File: src/rtl/mem_arbiter.sv
// Shares one word-wide memory port between instruction fetch and data access.
// Data has priority; a starvation counter forces a fetch grant after STARVE_LIMIT data grants.

module mem_arbiter_lane #(
    parameter int LANE = 0
) (
    input  logic [1:0]  size,
    input  logic [1:0]  woff,
    input  logic [31:0] store,
    input  logic [1:0]  loff,
    input  logic [31:0] rdata,
    output logic        strb,
    output logic [7:0]  wbyte,
    output logic [7:0]  lbyte
);
    localparam logic [1:0] L    = 2'(LANE);
    localparam int         HSEL = LANE % 2;

    logic [2:0] src;

    // Store data is replicated into every lane so only the strobe picks the target bytes.
    always_comb begin
        strb  = 1'b0;
        wbyte = 8'h00;
        case (size)
            2'b00: begin
                strb  = (woff == L);
                wbyte = store[7:0];
            end
            2'b01: begin
                strb  = (woff[1] == L[1]);
                wbyte = store[8*HSEL +: 8];
            end
            2'b10: begin
                strb  = 1'b1;
                wbyte = store[8*LANE +: 8];
            end
            default: ;
        endcase
    end

    assign src   = {1'b0, L} + {1'b0, loff};
    assign lbyte = src[2] ? 8'h00 : rdata[8*src[1:0] +: 8];
endmodule

module mem_arbiter #(
    parameter int STARVE_LIMIT = 4
) (
    input  logic        clk,
    input  logic        nrst,
    input  logic        imem_ren,
    input  logic [31:0] imem_addr,
    output logic        ihit,
    output logic [31:0] imem_load,
    input  logic        dmem_ren,
    input  logic        dmem_wen,
    input  logic [31:0] dmem_addr,
    input  logic [2:0]  dmem_width,
    input  logic [31:0] dmem_store,
    output logic        dhit,
    output logic [31:0] dmem_load,
    output logic        mem_ren,
    output logic        mem_wen,
    output logic [31:0] mem_addr,
    output logic [31:0] mem_wdata,
    output logic [3:0]  mem_wstrb,
    input  logic        mem_ready,
    input  logic [31:0] mem_rdata
);
    localparam int NUM_LANES = 4;
    localparam int CW        = $clog2(STARVE_LIMIT + 1);
    localparam logic [CW-1:0] CNT_MAX = CW'(STARVE_LIMIT);

    typedef enum logic [1:0] {IDLE, IBUSY, DBUSY} state_t;

    state_t  state, state_nxt;
    logic [CW-1:0] cnt;
    logic    abort;
    logic    lat_wr;
    logic [1:0] lat_off;
    logic    grant_i, grant_d;
    logic    d_req, d_legal, d_valid, d_write, force_i;

    logic [NUM_LANES-1:0]        lane_strb;
    logic [NUM_LANES-1:0][7:0]   lane_wbyte;
    logic [NUM_LANES-1:0][7:0]   lane_lbyte;

    logic unused_ok;
    assign unused_ok = ^{dmem_width[2], imem_addr[1:0]};

    assign d_req   = dmem_ren | dmem_wen;
    assign d_write = dmem_wen & ~dmem_ren;
    assign d_legal = (dmem_width[1:0] != 2'b11)
                   && !(dmem_width[1:0] == 2'b01 && dmem_addr[0])
                   && !(dmem_width[1:0] == 2'b10 && dmem_addr[1:0] != 2'b00);
    assign d_valid = d_req & d_legal;
    assign force_i = imem_ren && (cnt == CNT_MAX);

    for (genvar i = 0; i < NUM_LANES; i++) begin : g_lane
        mem_arbiter_lane #(.LANE(i)) u_lane (
            .size  (dmem_width[1:0]),
            .woff  (dmem_addr[1:0]),
            .store (dmem_store),
            .loff  (lat_off),
            .rdata (mem_rdata),
            .strb  (lane_strb[i]),
            .wbyte (lane_wbyte[i]),
            .lbyte (lane_lbyte[i])
        );
    end

    always_ff @(posedge clk or negedge nrst) begin
        if (!nrst) state <= IDLE;
        else       state <= state_nxt;
    end

    always_comb begin
        state_nxt = state;
        grant_i   = 1'b0;
        grant_d   = 1'b0;
        ihit      = 1'b0;
        dhit      = 1'b0;
        mem_ren   = 1'b0;
        mem_wen   = 1'b0;
        imem_load = 32'h0;
        dmem_load = 32'h0;
        case (state)
            IDLE: begin
                if (d_valid && !force_i) begin
                    grant_d   = 1'b1;
                    state_nxt = DBUSY;
                end else if (imem_ren) begin
                    grant_i   = 1'b1;
                    state_nxt = IBUSY;
                end
            end
            IBUSY: begin
                mem_ren = 1'b1;
                if (mem_ready) begin
                    ihit      = imem_ren && !abort;
                    state_nxt = IDLE;
                end
            end
            DBUSY: begin
                mem_ren = ~lat_wr;
                mem_wen = lat_wr;
                if (mem_ready) begin
                    dhit      = d_req && !abort;
                    state_nxt = IDLE;
                end
            end
            default: state_nxt = IDLE;
        endcase
        if (ihit) imem_load = mem_rdata;
        if (dhit) dmem_load = lane_lbyte;
    end

    // Bus-side values are captured at grant so requester changes never disturb a live access.
    always_ff @(posedge clk or negedge nrst) begin
        if (!nrst) begin
            cnt       <= '0;
            abort     <= 1'b0;
            lat_wr    <= 1'b0;
            lat_off   <= 2'b00;
            mem_addr  <= 32'h0;
            mem_wdata <= 32'h0;
            mem_wstrb <= 4'h0;
        end else if (grant_i) begin
            cnt       <= '0;
            abort     <= 1'b0;
            lat_wr    <= 1'b0;
            lat_off   <= 2'b00;
            mem_addr  <= {imem_addr[31:2], 2'b00};
            mem_wdata <= 32'h0;
            mem_wstrb <= 4'h0;
        end else if (grant_d) begin
            if (imem_ren && cnt != CNT_MAX) cnt <= cnt + 1'b1;
            abort     <= 1'b0;
            lat_wr    <= d_write;
            lat_off   <= dmem_addr[1:0];
            mem_addr  <= {dmem_addr[31:2], 2'b00};
            mem_wdata <= d_write ? lane_wbyte : 32'h0;
            mem_wstrb <= d_write ? lane_strb : 4'h0;
        end else if ((state == IBUSY && !imem_ren) || (state == DBUSY && !d_req)) begin
            abort <= 1'b1;
        end
    end
endmodule

File: config.mk
export PLATFORM = ihp-sg13g2
export DESIGN_NAME = mem_arbiter
export DESIGN_NICKNAME = d
export VERILOG_FILES = /design/src/rtl/mem_arbiter.sv
export SDC_FILE = /design/constraint.sdc
export NUM_CORES = 1
export LEC_CHECK = 0
export ABC_CLOCK_PERIOD_IN_PS = 1200
export BUFFER_PORTS_ARGS = -buffer_cell sg13g2_buf_2
export CAP_MARGIN = 10
export CORE_MARGIN = 22
export CORE_UTILIZATION = 48
export CTS_CLUSTER_DIAMETER = 80
export DETAILED_ROUTE_END_ITERATION = 12
export PLACE_DENSITY = 0.93
export SLEW_MARGIN = 20
export SYNTH_ARGS = -nofsm -noshare
export SYNTH_HDL_FRONTEND = slang
export SYNTH_SLANG_ARGS = --single-unit
File: constraint.sdc
create_clock -name clk -period 1.2 [get_ports clk]
set_input_delay 0.06 -clock clk [delete_from_list [all_inputs] [get_ports clk]]
set_output_delay 0.06 -clock clk [all_outputs]
set_load 0.01 [all_outputs]
Word level (Yosys, flattened, before mapping)
Cells that the tools add are included.
- add/subtract/negate cells: 4
- mux-type cells: 46
- equal/unequal tests: 12
- reductions and logical operators: 31
- shifts and indexed selects: 4
- bitwise gates (word level): 6
- operators by type and width (operator ; count):
    32-bit two-way mux ; 7
    32-bit by 6-bit variable part select with 8-bit output ; 4
    8-bit two-way mux ; 4
    8-bit one-hot mux with 2 select lines ; 2
    8-bit one-hot mux with 3 select lines ; 1
    1-bit two-way mux ; 15
    4-bit two-way mux ; 3
    1-bit one-hot mux with 3 select lines ; 4
    1-bit logical AND ; 11
    2-bit two-way mux ; 5
    3-bit two-way mux ; 3
    2-bit equality test, second input constant ; 4
    2-bit by 2-bit adder with 3-bit output, first input constant ; 2
    2-bit by 1-bit equality test with 1-bit output, second input constant ; 3
    1-bit zero test ; 6
    2-bit zero test ; 3
    3-bit != test, second input constant ; 2
    2-bit nonzero test ; 3
    2-bit OR reduction ; 3
    2-bit one-hot mux with 2 select lines ; 1
    2-bit AND reduction ; 2
    1-bit by 2-bit adder with 3-bit output, first input constant ; 1
    3-bit by 1-bit adder with 3-bit output, second input constant ; 1
    3-bit equality test, second input constant ; 1
    other kinds (9) ; 12
- bits in registers: 77

Depth between registers and ports, before layout
Gate-level depths: netlist of the first run.
- depth after elaboration: 11
- gate-level depth with buffers: 8

By module
Synthesis of the first run repeated with hierarchy kept, for this count alone.
- cell total of the unflattened synthesis: 679
- area total of the unflattened synthesis: 9939.2 um^2
- by module, submodules not included (module ; times used ; cells an instance ; area each (um^2) ; sequential area each (um^2)):
    mem_arbiter ; 1 ; 495 ; 7713.0 ; 3674.2
    mem_arbiter_lane at g_lane[1].u_lane ; 1 ; 76 ; 749.3 ; 0.0
    mem_arbiter_lane at g_lane[3].u_lane ; 1 ; 39 ; 547.9 ; 0.0
    mem_arbiter_lane at g_lane[0].u_lane ; 1 ; 23 ; 475.4 ; 0.0
    mem_arbiter_lane at g_lane[2].u_lane ; 1 ; 46 ; 453.6 ; 0.0

Worst setup path after synthesis of the first run
Ideal clock, no wire load.
- path kind: reg-to-reg
- start point: reg cnt[0]
- end point: reg mem_addr[10]
- slack: 0.235 ns
- arrival: 0.839 ns
- cell stages (with the launch flop): 8
- library setup time: 0.126 ns
- cells stage by stage: dfrbpq_1 -> inv_1 -> a221oi_1 -> nand2b_1 -> buf_8 -> buf_16 -> nand2_2 -> a22oi_1
- cells in the longest elaborated chain, start to end: 7
- elaborated cells on any way between the ends: 10
- classes of those cells: 1 x eq/ne; 5 x mux; 4 x reduce/logical
- ends and longest elaborated chain (what ; line ; RTL):
    from (decl) ; 77 ; logic [CW-1:0] cnt;
    from (signal assigned) ; 177 ; if (imem_ren && cnt != CNT_MAX) cnt <= cnt + 1'b1;
    3-bit equality test * ; 97 ; assign force_i = imem_ren && (cnt == CNT_MAX);
    1-bit logical AND * ; 97 ;
    1-bit zero test * ; 129 ; if (d_valid && !force_i) begin
    1-bit logical AND * ; 129 ;
    1-bit two-way mux ; 129 ;
    1-bit two-way mux ; 127 ; case (state)
    32-bit two-way mux or 2-bit nonzero test (tied branches) ; -- ;
    to (signal assigned) ; 173 ; mem_addr <= {imem_addr[31:2], 2'b00};
    to (signal assigned) ; 181 ; mem_addr <= {dmem_addr[31:2], 2'b00};
    to (decl) ; 64 ; output logic [31:0] mem_addr,
Mark *: on every way between the ends. The rest lies on a longest branch, timed or not.
A chain may end at the register's enable or synchronous reset.

Final worst setup path of the first run
- start point: reg state[1]
- end point: out dmem_load[31]
- cells in the longest elaborated chain, start to end: 3
- ends and longest elaborated chain (what ; line ; RTL):
    from (decl) ; 76 ; state_t state, state_nxt;
    from (signal assigned) ; 114 ; else state <= state_nxt;
    2-bit equality test ; 127 ;
    1-bit two-way mux ; 127 ;
    32-bit two-way mux ; 155 ; if (dhit) dmem_load = lane_lbyte;
    to (decl) ; 61 ; output logic [31:0] dmem_load,
Every way passes these cells.

==> metrics, run 1 <==
max-fanout violation count 1; ANT cells 0; register area 3690 um2; DRC 0; Unique masters post-synth 31; largest net degree at the start of global routing 17; H-Tree Depth 4; die height 175 um; # IOs 273; pre-CTS WS -0.0152 ns; Initial Util 49.2%; root buffer cell buf_4; std cell rows 34; Worst-path clk slew 0.03 ns; total track usage 14.0%; vias in the first global route 5,822; Clock Sinks 75; PortBufs 267; mux cell area share after synthesis 5.26%; Internal 7.83 mW; final setup skew 0.00615 ns; fraction of layout cells with a size suffix above 1 40.5%; fmax 769 MHz; core footprint 16,800 um2; clock power share 15.0%; via count 6,324; Worst EP required 1.14 ns; CTS tree done; Yosys reg bits 75; synthesized area per cell 15.0 um2; CP max stage delay 0.20 ns; synth warn 1; CP Data Arrival Time 1.24 ns; Starting DRT DRC Count 591; Critical Path Start Type flop; Power Total 11.5 mW; Area Growth Syn to Fin 64.4%; Sw Ratio 31.7%; leakage 357 nW; drt first pass iters 7; Seq pwr share 43.1%; area of the multi-input gates 3930 um2; Final setup viols 78; Worst-Margin Slew 0.267 ns; Fillers 597; cells after synthesis 554; first-pass GRT wire length 46,900 um; critical path's top delay family simple AND/OR/NAND/NOR gates; Comb pwr share 42.0%; largest family of logic cells by synthesized area simple AND/OR/NAND/NOR gates; grt ovf 0; area leader, netlist dfrbpq_1; final wirelength 34,400 um; peak fanout along the critical path 8; ranking of synthesized cells by area dfrbpq_1 44%, a21oi_1 6.2%, a22oi_1 6.2%; final-report hold violation count 0; crit-path cells nor2b_2 -> nand3_1 -> buf_2 -> nor3_2 -> buf_8 -> and2_1 -> buf_2; post-route ant nets 0; die width 175 um; Tcrit/Tclk final 108%; min-delay worst type input pin to flop; WP buf/inv 3; Mapped Area 8290 um2; per-cell routed wire length 34.3 um; Well Taps 0; headroom to the max-slew limit 89.4%; minimum clock period 1.30 ns; hpwl dp 21,400 um; nets 1,137; crit end category output pin; RePlAce Congestion 0.642; maxcap violations 0; Worst-Skew Late Latency 0.33 ns; Vias/cell 6.31; antenna violations before repair 0; clock buffer depth 2; crit path kind flop to output pin; most used cell along the critical path buf_2; VDD IR max 13,100 uV; Slowest-stage cell, CP dfrbpq_2; Yosys top cell area share 44.3%; unrepaired setup endpoints after global routing true; failing checks max-fanout violations, negative setup slack; CTS Buf Count 17; Final Max Tran Viols 0; die area 30,800 um2; compound-cell area share of the yosys netlist 18.7%; ys flop type dfrbpq_1; simple-gate share of the synthesized area 21.9%; pwr/cell area 841 nW/um2; Psw 3.63 mW; xor and xnor area share after synthesis 0%; status finished, violations left; post-route setup slack -0.100 ns; register area share after synthesis 44.3%
## worst register-to-register path, stage by stage, from the launching register on
cell and delay (ns):
dfrbpq_2 0.19, buf_1 0.12, nor2_2 0.16, o21ai_1 0.12, buf_8 0.12, buf_8 0.09, buf_2 0.12, a21oi_1 0.10
a22oi_1 0.08
## stage by stage
step / hold WS, ns / utilization, % / std cells / TNS (ns) / instance area, um2
3_5_place_dp: 0.228 / 65.1 / 859 / -0.0152 / 11000
4_1_cts: 0.0454 / 78.2 / 987 / -1.99 / 13200
5_1_grt: 0.0907 / 80.9 / 1003 / -7.96 / 13600
6_report: 0.0762 / 80.9 / 1003 / -2.40 / 13600
2_1_floorplan: 0.141 / - / 555 / 0 / 8290
3_3_place_gp: 0.221 / 65.1 / 859 / 0 / 11000
## cell type report
type | instances | area share, %
inverter | 45 | 1.86
clock buffer | 17 | 2.88
multi-input combinational | 390 | 28.8
tie | 2 | 0.107
clock inverter | 5 | 0.200
sequential | 75 | 27.0
timing repair buffer | 469 | 39.1
## sequential cells by signal, indices dropped and copies added (netlist names)
register	count
cnt	3
mem_wdata	32
state	2
lat_off	2
mem_addr	30
mem_wstrb	4
lat_wr	1
abort	1
## cell families after synthesis
kind of cell / after synthesis
AOI/OAI and AO/OA: 158
muxes: 24
buffers and inverters: 88
DFF: 75
and+or+nand+nor: 208
other: 1
## what timing repair did
action / in CTS / in global routing
gates cloned: 0 / 0
hold endpoints to repair: 71 / 0
gates resized for setup: 27 / 53
setup buffers: 9 / 18
hold buffers: 97 / 0
setup endpoints to repair: 69 / 118
pin swaps: 27 / 12
## cells in the mapped netlist, types with 6 or more instances
| cell | number |
|---|---|
| dfrbpq_1 | 75 |
| a21oi_1 | 57 |
| nand2_1 | 56 |
| and2_1 | 50 |
| a22oi_1 | 47 |
| o21ai_1 | 45 |
| inv_1 | 44 |
| nor2_1 | 31 |
| nand2_2 | 30 |
| mux2_1 | 24 |
| buf_2 | 18 |
| buf_1 | 14 |
| nand2b_1 | 14 |
| nor3_1 | 10 |
| a21o_1 | 7 |
| buf_4 | 6 |
## power by group through the flow
| stage | registers, mW | logic, mW | clock network (mW) |
|---|---|---|---|
| after detailed placement | 4.88 | 3.78 | 0 |
| after global routing | 4.98 | 5.14 | 1.82 |
| final | 4.93 | 4.81 | 1.72 |
| after floorplan | 4.92 | 2.11 | 0 |
| after CTS | 4.86 | 4.16 | 1.70 |
| after global placement | 4.85 | 3.67 | 0 |
## cell usage in the layout (no fill, tap or decap), types with 6 or more instances in the layout
cell type / netlist / layout
buf_2: 18 / 288
a21oi_2: 0 / 6
mux2_1: 24 / 24
buf_8: 1 / 40
dlygate4sd3_1: 0 / 97
a22oi_1: 47 / 47
nand2b_1: 14 / 13
and2_1: 50 / 49
a21oi_1: 57 / 51
nor3_2: 1 / 8
nand2_1: 56 / 56
dfrbpq_1: 75 / 69
nand2_2: 30 / 30
a21o_1: 7 / 7
dfrbpq_2: 0 / 6
inv_1: 44 / 47
buf_4: 6 / 8
nor2_1: 31 / 24
buf_1: 14 / 51
nor2_2: 3 / 10
o21ai_1: 45 / 45
## worst paths after layout
path                                 end  slack [ns]          start  depth (start not counted)
max in group asynchronous  mem_wdata[17]        0.38           nrst                          4
hold / removal              mem_wstrb[2]        0.08  dmem_width[1]                          4
setup reg to reg            mem_addr[23]       -0.04       state[1]                          8
setup / recovery           dmem_load[31]       -0.10       state[1]                          7
hold reg to reg             mem_wdata[2]        0.28   mem_wdata[2]                          2
min in group asynchronous   mem_addr[15]        0.38           nrst                          2
## routing by layer
metal | global-route usage [%] | up-vias | routed length (um)
Metal5 | 0 | - | 19
Metal4 | 4.27 | 8 | 5020
Metal3 | 18.1 | 569 | 12600
Metal2 | 36.5 | 2933 | 16700
Metal1 | - | 2814 | -
Note: power is estimated with default switching activity, not from simulation.
==> run 2, diff against run 1 <==
- ABC_AREA: not set -> 1
- CORE_ASPECT_RATIO: not set -> 1.75
- CORE_UTILIZATION: 48 -> 49
==> metrics, run 2 <==
vias in the first global route 5,975 (was 5,822); core footprint 18,100 um2 (was 16,800 um2); post-route setup slack -0.146 ns (was -0.100 ns); Worst-Skew Late Latency 0.30 ns (was 0.33 ns); Well Taps 0 (unchanged); grt ovf 0 (unchanged); via count 6,926 (was 6,324); synthesized area per cell 12.7 um2 (was 15.0 um2); pwr/cell area 890 nW/um2 (was 841 nW/um2); Starting DRT DRC Count 597 (was 591); antenna violations before repair 0 (unchanged); failing checks max-fanout violations, negative setup slack (unchanged); Tcrit/Tclk final 112% (was 108%); Worst-path clk slew 0.03 ns (about the same); Vias/cell 6.16 (was 6.31); fraction of layout cells with a size suffix above 1 40.4% (was 40.5%); nets 1,259 (was 1,137); wire length on Metal2 16,400 um (was 16,700 um); area leader, netlist dfrbpq_1 (unchanged); Critical Path Start Type flop (unchanged); unrepaired setup endpoints after global routing true (unchanged); Yosys reg bits 75 (unchanged); Largest regs mem_wdata (32), mem_addr (30), mem_wstrb (4) (unchanged); commonest cells in the netlist 123 x nand3_1, 115 x nand2_1, 84 x inv_1 (was 75 x dfrbpq_1, 57 x a21oi_1, 56 x nand2_1); crit path kind flop to output pin (unchanged); leakage 395 nW (was 357 nW); hpwl dp 23,000 um (was 21,400 um); xor and xnor area share after synthesis 0.324% (was 0%); Post-Route Setup TNS -5.57 ns (was -2.40 ns); die height 223 um (was 175 um); maxcap violations 0 (unchanged); PortBufs 267 (unchanged); die width 146 um (was 175 um); ranking of synthesized cells by area dfrbpq_1 41%, nand3_1 12%, nand2_1 9.3% (was dfrbpq_1 44%, a21oi_1 6.2%, a22oi_1 6.2%); peak fanout along the critical path 8 (unchanged); final-report hold violation count 0 (unchanged); first-pass GRT wire length 44,900 um (was 46,900 um); largest net degree at the start of global routing 17 (unchanged); register area 3680 um2 (was 3690 um2); clock buffer depth 2 (unchanged); synth warn 1 (unchanged); Clock Sinks 75 (unchanged); area of the multi-input gates 4560 um2 (was 3930 um2); pre-CTS WS -0.0538 ns (was -0.0152 ns); ys flop type dfrbpq_1 (unchanged); final setup skew 0.00794 ns (was 0.00615 ns); per-cell routed wire length 30.0 um (was 34.3 um); top-count cell post-synth nand3_1 (was dfrbpq_1); Metal4 WL post-DR 4010 um (was 5020 um); Largest register FFs 32 (unchanged); status finished, violations left (unchanged); die area 32,600 um2 (was 30,800 um2); # IOs 273 (unchanged); root buffer cell buf_8 (was buf_4); mux cell area share after synthesis 0% (was 5.26%); final wirelength 33,800 um (was 34,400 um); Biggest register mem_wdata (unchanged); drt first pass iters 5 (was 7); Fillers 667 (was 597); most common cell after layout, fill and taps aside buf_2 (unchanged); Worst EP required 1.14 ns (about the same); largest family of logic cells by synthesized area simple AND/OR/NAND/NOR gates (unchanged); std cell rows 47 (was 34); Area Growth Syn to Fin 59.3% (was 64.4%); Yosys top cell area share 41.0% (was 44.3%); simple-gate share of the synthesized area 35.7% (was 21.9%); max-fanout violation count 1 (unchanged); total track usage 12.7% (was 14.0%); minimum clock period 1.35 ns (was 1.30 ns); crit end category output pin (unchanged); cells after synthesis 707 (was 554); register area share after synthesis 41.0% (was 44.3%); post-route ant nets 0 (unchanged); H-Tree Depth 4 (unchanged); headroom to the max-slew limit 89.9% (was 89.4%); worst hold slack 0.0245 ns (was 0.0762 ns); min-delay worst type input pin to asynchronous set/reset pin (was input pin to flop); ANT cells 0 (unchanged); CTS Buf Count 17 (unchanged); Final setup viols 68 (was 78); max layer used Metal4 (was Metal5); compound-cell area share of the yosys netlist 11.4% (was 18.7%); Metal3 routed wirelength 13,400 um (was 12,600 um); Power Total 12.7 mW (was 11.5 mW); fmax 743 MHz (was 769 MHz); Mapped Area 8960 um2 (was 8290 um2); Final Max Tran Viols 0 (unchanged); VDD IR max 20,400 uV (was 13,100 uV); RePlAce Congestion 0.650 (was 0.642); most frequent cells in the layout 312 x buf_2, 123 x nand3_1, 107 x nand2_1, 82 x inv_1, 77 x o21ai_1 (was 288 x buf_2, 97 x dlygate4sd3_1, 69 x dfrbpq_1, 56 x nand2_1); CTS tree done (unchanged); CP Data Arrival Time 1.29 ns (was 1.24 ns); DRC 0 (unchanged); Unique masters post-synth 27 (was 31); Worst-Margin Slew 0.253 ns (was 0.267 ns); Initial Util 49.5% (was 49.2%)
## run 2: cell type report
cell class	count	area share, %
tie cells	2	0.102
clock inverters	5	0.191
clock buffers	17	5.25
multi-input cells	491	31.9
repair buffers	445	32.9
flip-flops and latches	75	25.8
inverters	90	3.78
## run 2: where the power goes
part           internal (mW)  switching (mW)
clock network           2.00           0.829
registers               4.46           0.294
logic                   2.30            2.81
total                   8.77            3.93
## run 2: layer usage
metal	track usage, %	vias up
Metal2	34.2	3205
Metal4	1.41	0
Metal5	0	-
Metal1	-	3177
Metal3	17.7	544
## run 2: final timing paths
| path | from | endpoint | slack (ns) | depth (start not counted) |
|---|---|---|---|---|
| max in group asynchronous | nrst | mem_wdata[29] | 0.77 | 3 |
| min reg2reg | mem_addr[27] | mem_addr[27] | 0.30 | 2 |
| max | state[1] | dmem_load[14] | -0.15 | 9 |
| max reg2reg | state[1] | abort | -0.08 | 14 |
| min | nrst | mem_wdata[8] | 0.02 | 1 |
| min in group clk | mem_ready | state[0] | 0.03 | 4 |
## run 2: cells by family (layout without fill, tap and decap cells)
group	after synthesis	after routing
AOI/OAI and AO/OA	109	109
and+or+nand+nor	380	380
xor gates and xnor gates	2	2
buffers and inverters	140	557
other	1	2
DFF	75	75
## run 2: repair_timing
item                                    in CTS  in global routing
setup buffers                               31                 24
endpoints found under the setup margin     104                117
pin swaps                                    4                 20
endpoints found under the hold margin       30                  0
resized for setup                           81                 78
hold buffers                                30                  0
## run 2: metrics by stage
step | std cells | util (%) | cell area [um2]
floorplan | 708 | - | 8960
global placement | 1021 | 64.6 | 11700
detailed placement | 1021 | 64.6 | 11700
CTS | 1104 | 75.2 | 13600
global route | 1125 | 78.9 | 14300
finish | 1125 | 78.9 | 14300
## run 2: worst max-delay path, cell delays in order (launching register included)
cell      delay [ns]
dfrbpq_2        0.21
inv_2           0.05
nor2_2          0.07
buf_1           0.08
inv_2           0.04
nor3_2          0.11
o21ai_1         0.08
buf_4           0.12
nor3_2          0.11
buf_2           0.13
==> run 3, diff against run 2 <==
- CORE_UTILIZATION: 49 -> 51
- SYNTH_HIERARCHICAL: not set -> 1
==> metrics, run 3 <==
CTS tree done (unchanged); final setup skew 0.00667 ns (was 0.00794 ns); Fillers 869 (was 667); CP Data Arrival Time 1.18 ns (was 1.29 ns); r2r worst-path depth 9 (was 14); grt ovf 0 (unchanged); largest net degree at the start of global routing 17 (unchanged); Clock Sinks 75 (unchanged); std cell rows 49 (was 47); final-report hold violation count 0 (unchanged); Worst EP required 1.14 ns (about the same); total track usage 11.7% (was 12.7%); min-delay worst type input pin to flop (was input pin to asynchronous set/reset pin); hpwl dp 25,300 um (was 23,000 um); Mapped Area 10,300 um2 (was 8960 um2); PortBufs 267 (unchanged); minimum clock period 1.24 ns (was 1.35 ns); die height 232 um (was 223 um); via count 6,766 (was 6,926); ANT cells 0 (unchanged); Hold Crit Depth 4; failing checks max-fanout violations, negative setup slack (unchanged); commonest cells in the netlist 174 x nand2_1, 112 x nor2b_1, 97 x inv_1 (was 123 x nand3_1, 115 x nand2_1, 84 x inv_1); Critical Path Start Type flop (unchanged); Power Total 13.3 mW (was 12.7 mW); Unique masters post-synth 26 (was 27); Initial Util 51.9% (was 49.5%); capture point of the worst reg-to-reg path mem_addr[14] (was abort); crit end category output pin (unchanged); Final Cell Area 14,600 um2 (was 14,300 um2); core footprint 19,800 um2 (was 18,100 um2); post-route ant nets 0 (unchanged); VDD IR max 11,600 uV (was 20,400 uV); drt first pass iters 7 (was 5); Final Util 73.7% (was 78.9%); first-pass GRT wire length 45,300 um (was 44,900 um); Vias/cell 5.66 (was 6.16); Largest register FFs 32 (unchanged); Worst-path clk slew 0.03 ns (about the same); Metal3 routed wirelength 13,100 um (was 13,400 um); leakage 471 nW (was 395 nW); maxcap violations 0 (unchanged); wire length on Metal2 16,600 um (was 16,400 um); root buffer cell buf_8 (unchanged); Starting DRT DRC Count 519 (was 597); H-Tree Depth 4 (unchanged); top-count cell post-synth nand2_1 (was nand3_1); Post-Route Setup TNS -0.365 ns (was -5.57 ns); Yosys reg bits 75 (unchanged); headroom to the max-slew limit 90.6% (was 89.9%); Metal4 WL post-DR 2640 um (was 4010 um); peak fanout along the critical path 6 (was 8); Largest regs mem_wdata (32), mem_addr (30), mem_wstrb (4) (unchanged); CTS Buf Count 17 (unchanged); Area Growth Syn to Fin 42.1% (was 59.3%); Worst-Margin Slew 0.236 ns (was 0.253 ns); ranking of synthesized cells by area dfrbpq_1 36%, nand2_1 12%, nor2b_1 9.9% (was dfrbpq_1 41%, nand3_1 12%, nand2_1 9.3%); per-cell routed wire length 27.0 um (was 30.0 um); max-fanout violation count 1 (unchanged); Final Max Tran Viols 0 (unchanged); Well Taps 0 (unchanged); cells after synthesis 812 (was 707); fraction of layout cells with a size suffix above 1 40.4% (about the same); die area 35,100 um2 (was 32,600 um2); Final setup viols 21 (was 68); ys flop type dfrbpq_1 (unchanged); Worst-Skew Late Latency 0.30 ns (about the same); fmax 805 MHz (was 743 MHz); synth warn 7 (was 1); most common cell after layout, fill and taps aside buf_2 (unchanged); Cell Area, Placed 12,600 um2 (was 11,700 um2); Worst R2R Setup Slack 0 ns (was -0.08 ns); antenna violations before repair 0 (unchanged); Yosys top cell area share 35.7% (was 41.0%); register area share after synthesis 35.7% (was 41.0%); max layer used Metal4 (unchanged); status finished, violations left (unchanged); vias in the first global route 6,098 (was 5,975); hold path start dmem_addr[3]; crit path kind flop to output pin (unchanged); synthesized area per cell 12.7 um2 (about the same); Reg2Reg Launch Point state[0] (was state[1]); post-route setup slack -0.0427 ns (was -0.146 ns); # IOs 273 (unchanged); area leader, netlist dfrbpq_1 (unchanged); unrepaired setup endpoints after global routing true (unchanged); clock buffer depth 2 (unchanged); DRC 0 (unchanged); most frequent cells in the layout 289 x buf_2, 163 x nand2_1, 99 x inv_1, 83 x nand3_1, 82 x nor2b_1 (was 312 x buf_2, 123 x nand3_1, 107 x nand2_1, 82 x inv_1, 77 x o21ai_1); Biggest register mem_wdata (unchanged); nets 1,330 (was 1,259); RePlAce Congestion 0.638 (was 0.650); pwr/cell area 909 nW/um2 (was 890 nW/um2); hold endpoint mem_addr[3]; die width 151 um (was 146 um); final wirelength 32,300 um (was 33,800 um); Tcrit/Tclk final 104% (was 112%); pre-CTS WS 0.0349 ns (was -0.0538 ns)
==> run 3: worst max-delay path by stage <==
stage | startpoint | to | slack, ns | cells after the start
after floorplan | cnt[1] | mem_addr[2] | 0.18 | 12
after global placement | dmem_addr[0] | mem_addr[12] | 0.08 | 10
after detailed placement | state[1] | mem_addr[6] | 0.03 | 8
after CTS | lat_off[0] | dmem_load[28] | -0.01 | 5
after global routing | lat_off[0] | dmem_load[9] | -0.12 | 8
final | state[0] | imem_load[25] | -0.04 | 8
==> run 3: layout make-up <==
type | count | area, um2 | area share (%)
inverters | 110 | 688 | 4.70
multi-input cells | 585 | 5260 | 36.0
clock buffers | 17 | 749 | 5.13
repair buffers | 402 | 4200 | 28.8
clock inverters | 5 | 27.2 | 0.186
flip-flops and latches | 75 | 3680 | 25.2
tie cells | 2 | 14.5 | 0.0993
==> run 3: cell families (layout without fill, tap and decap cells) <==
family                    Yosys count  count (layout)  synth area share [%]
and+or+nand+nor                   523             523                  43.6
buffers and inverters             151             534                  15.0
DFF                                75              75                  35.7
AOI/OAI and AO/OA                  60              60                  5.31
xor gates and xnor gates            2               2                 0.282
other                               1               2                0.0705
==> run 3: per-layer routing <==
layer | track usage [%] | up-vias
Metal5 | 0 | -
Metal4 | 0.767 | 0
Metal3 | 16.5 | 402
Metal2 | 31.3 | 3049
Metal1 | - | 3315
==> run 3: worst max-delay path, stage by stage (launching register included) <==
cell	delay, ns
dfrbpq_2	0.20
inv_4	0.03
nor2_2	0.06
inv_2	0.05
nor3_2	0.14
inv_4	0.12
buf_1	0.10
nor2b_1	0.08
buf_2	0.11
==> run 3: what timing repair did <==
action	4_1_cts	5_1_grt
endpoints found under the hold margin	16	1
pin swaps	3	24
setup buffers	8	22
setup endpoints to repair	64	123
resized for setup	44	94
hold buffers	16	1
==> run 3: per-stage QoR <==
stage,hold WS (ns),instances
after floorplan,0.157,813
after global placement,0.276,1128
after detailed placement,0.279,1128
after CTS,0.000365,1174
after global routing,0.00356,1196
final,0.0200,1196
==> run 3: report_power, final <==
part / internal, mW / switching [mW]
sequential: 4.47 / 0.324
combinational: 2.82 / 2.85
clock: 2.00 / 0.827
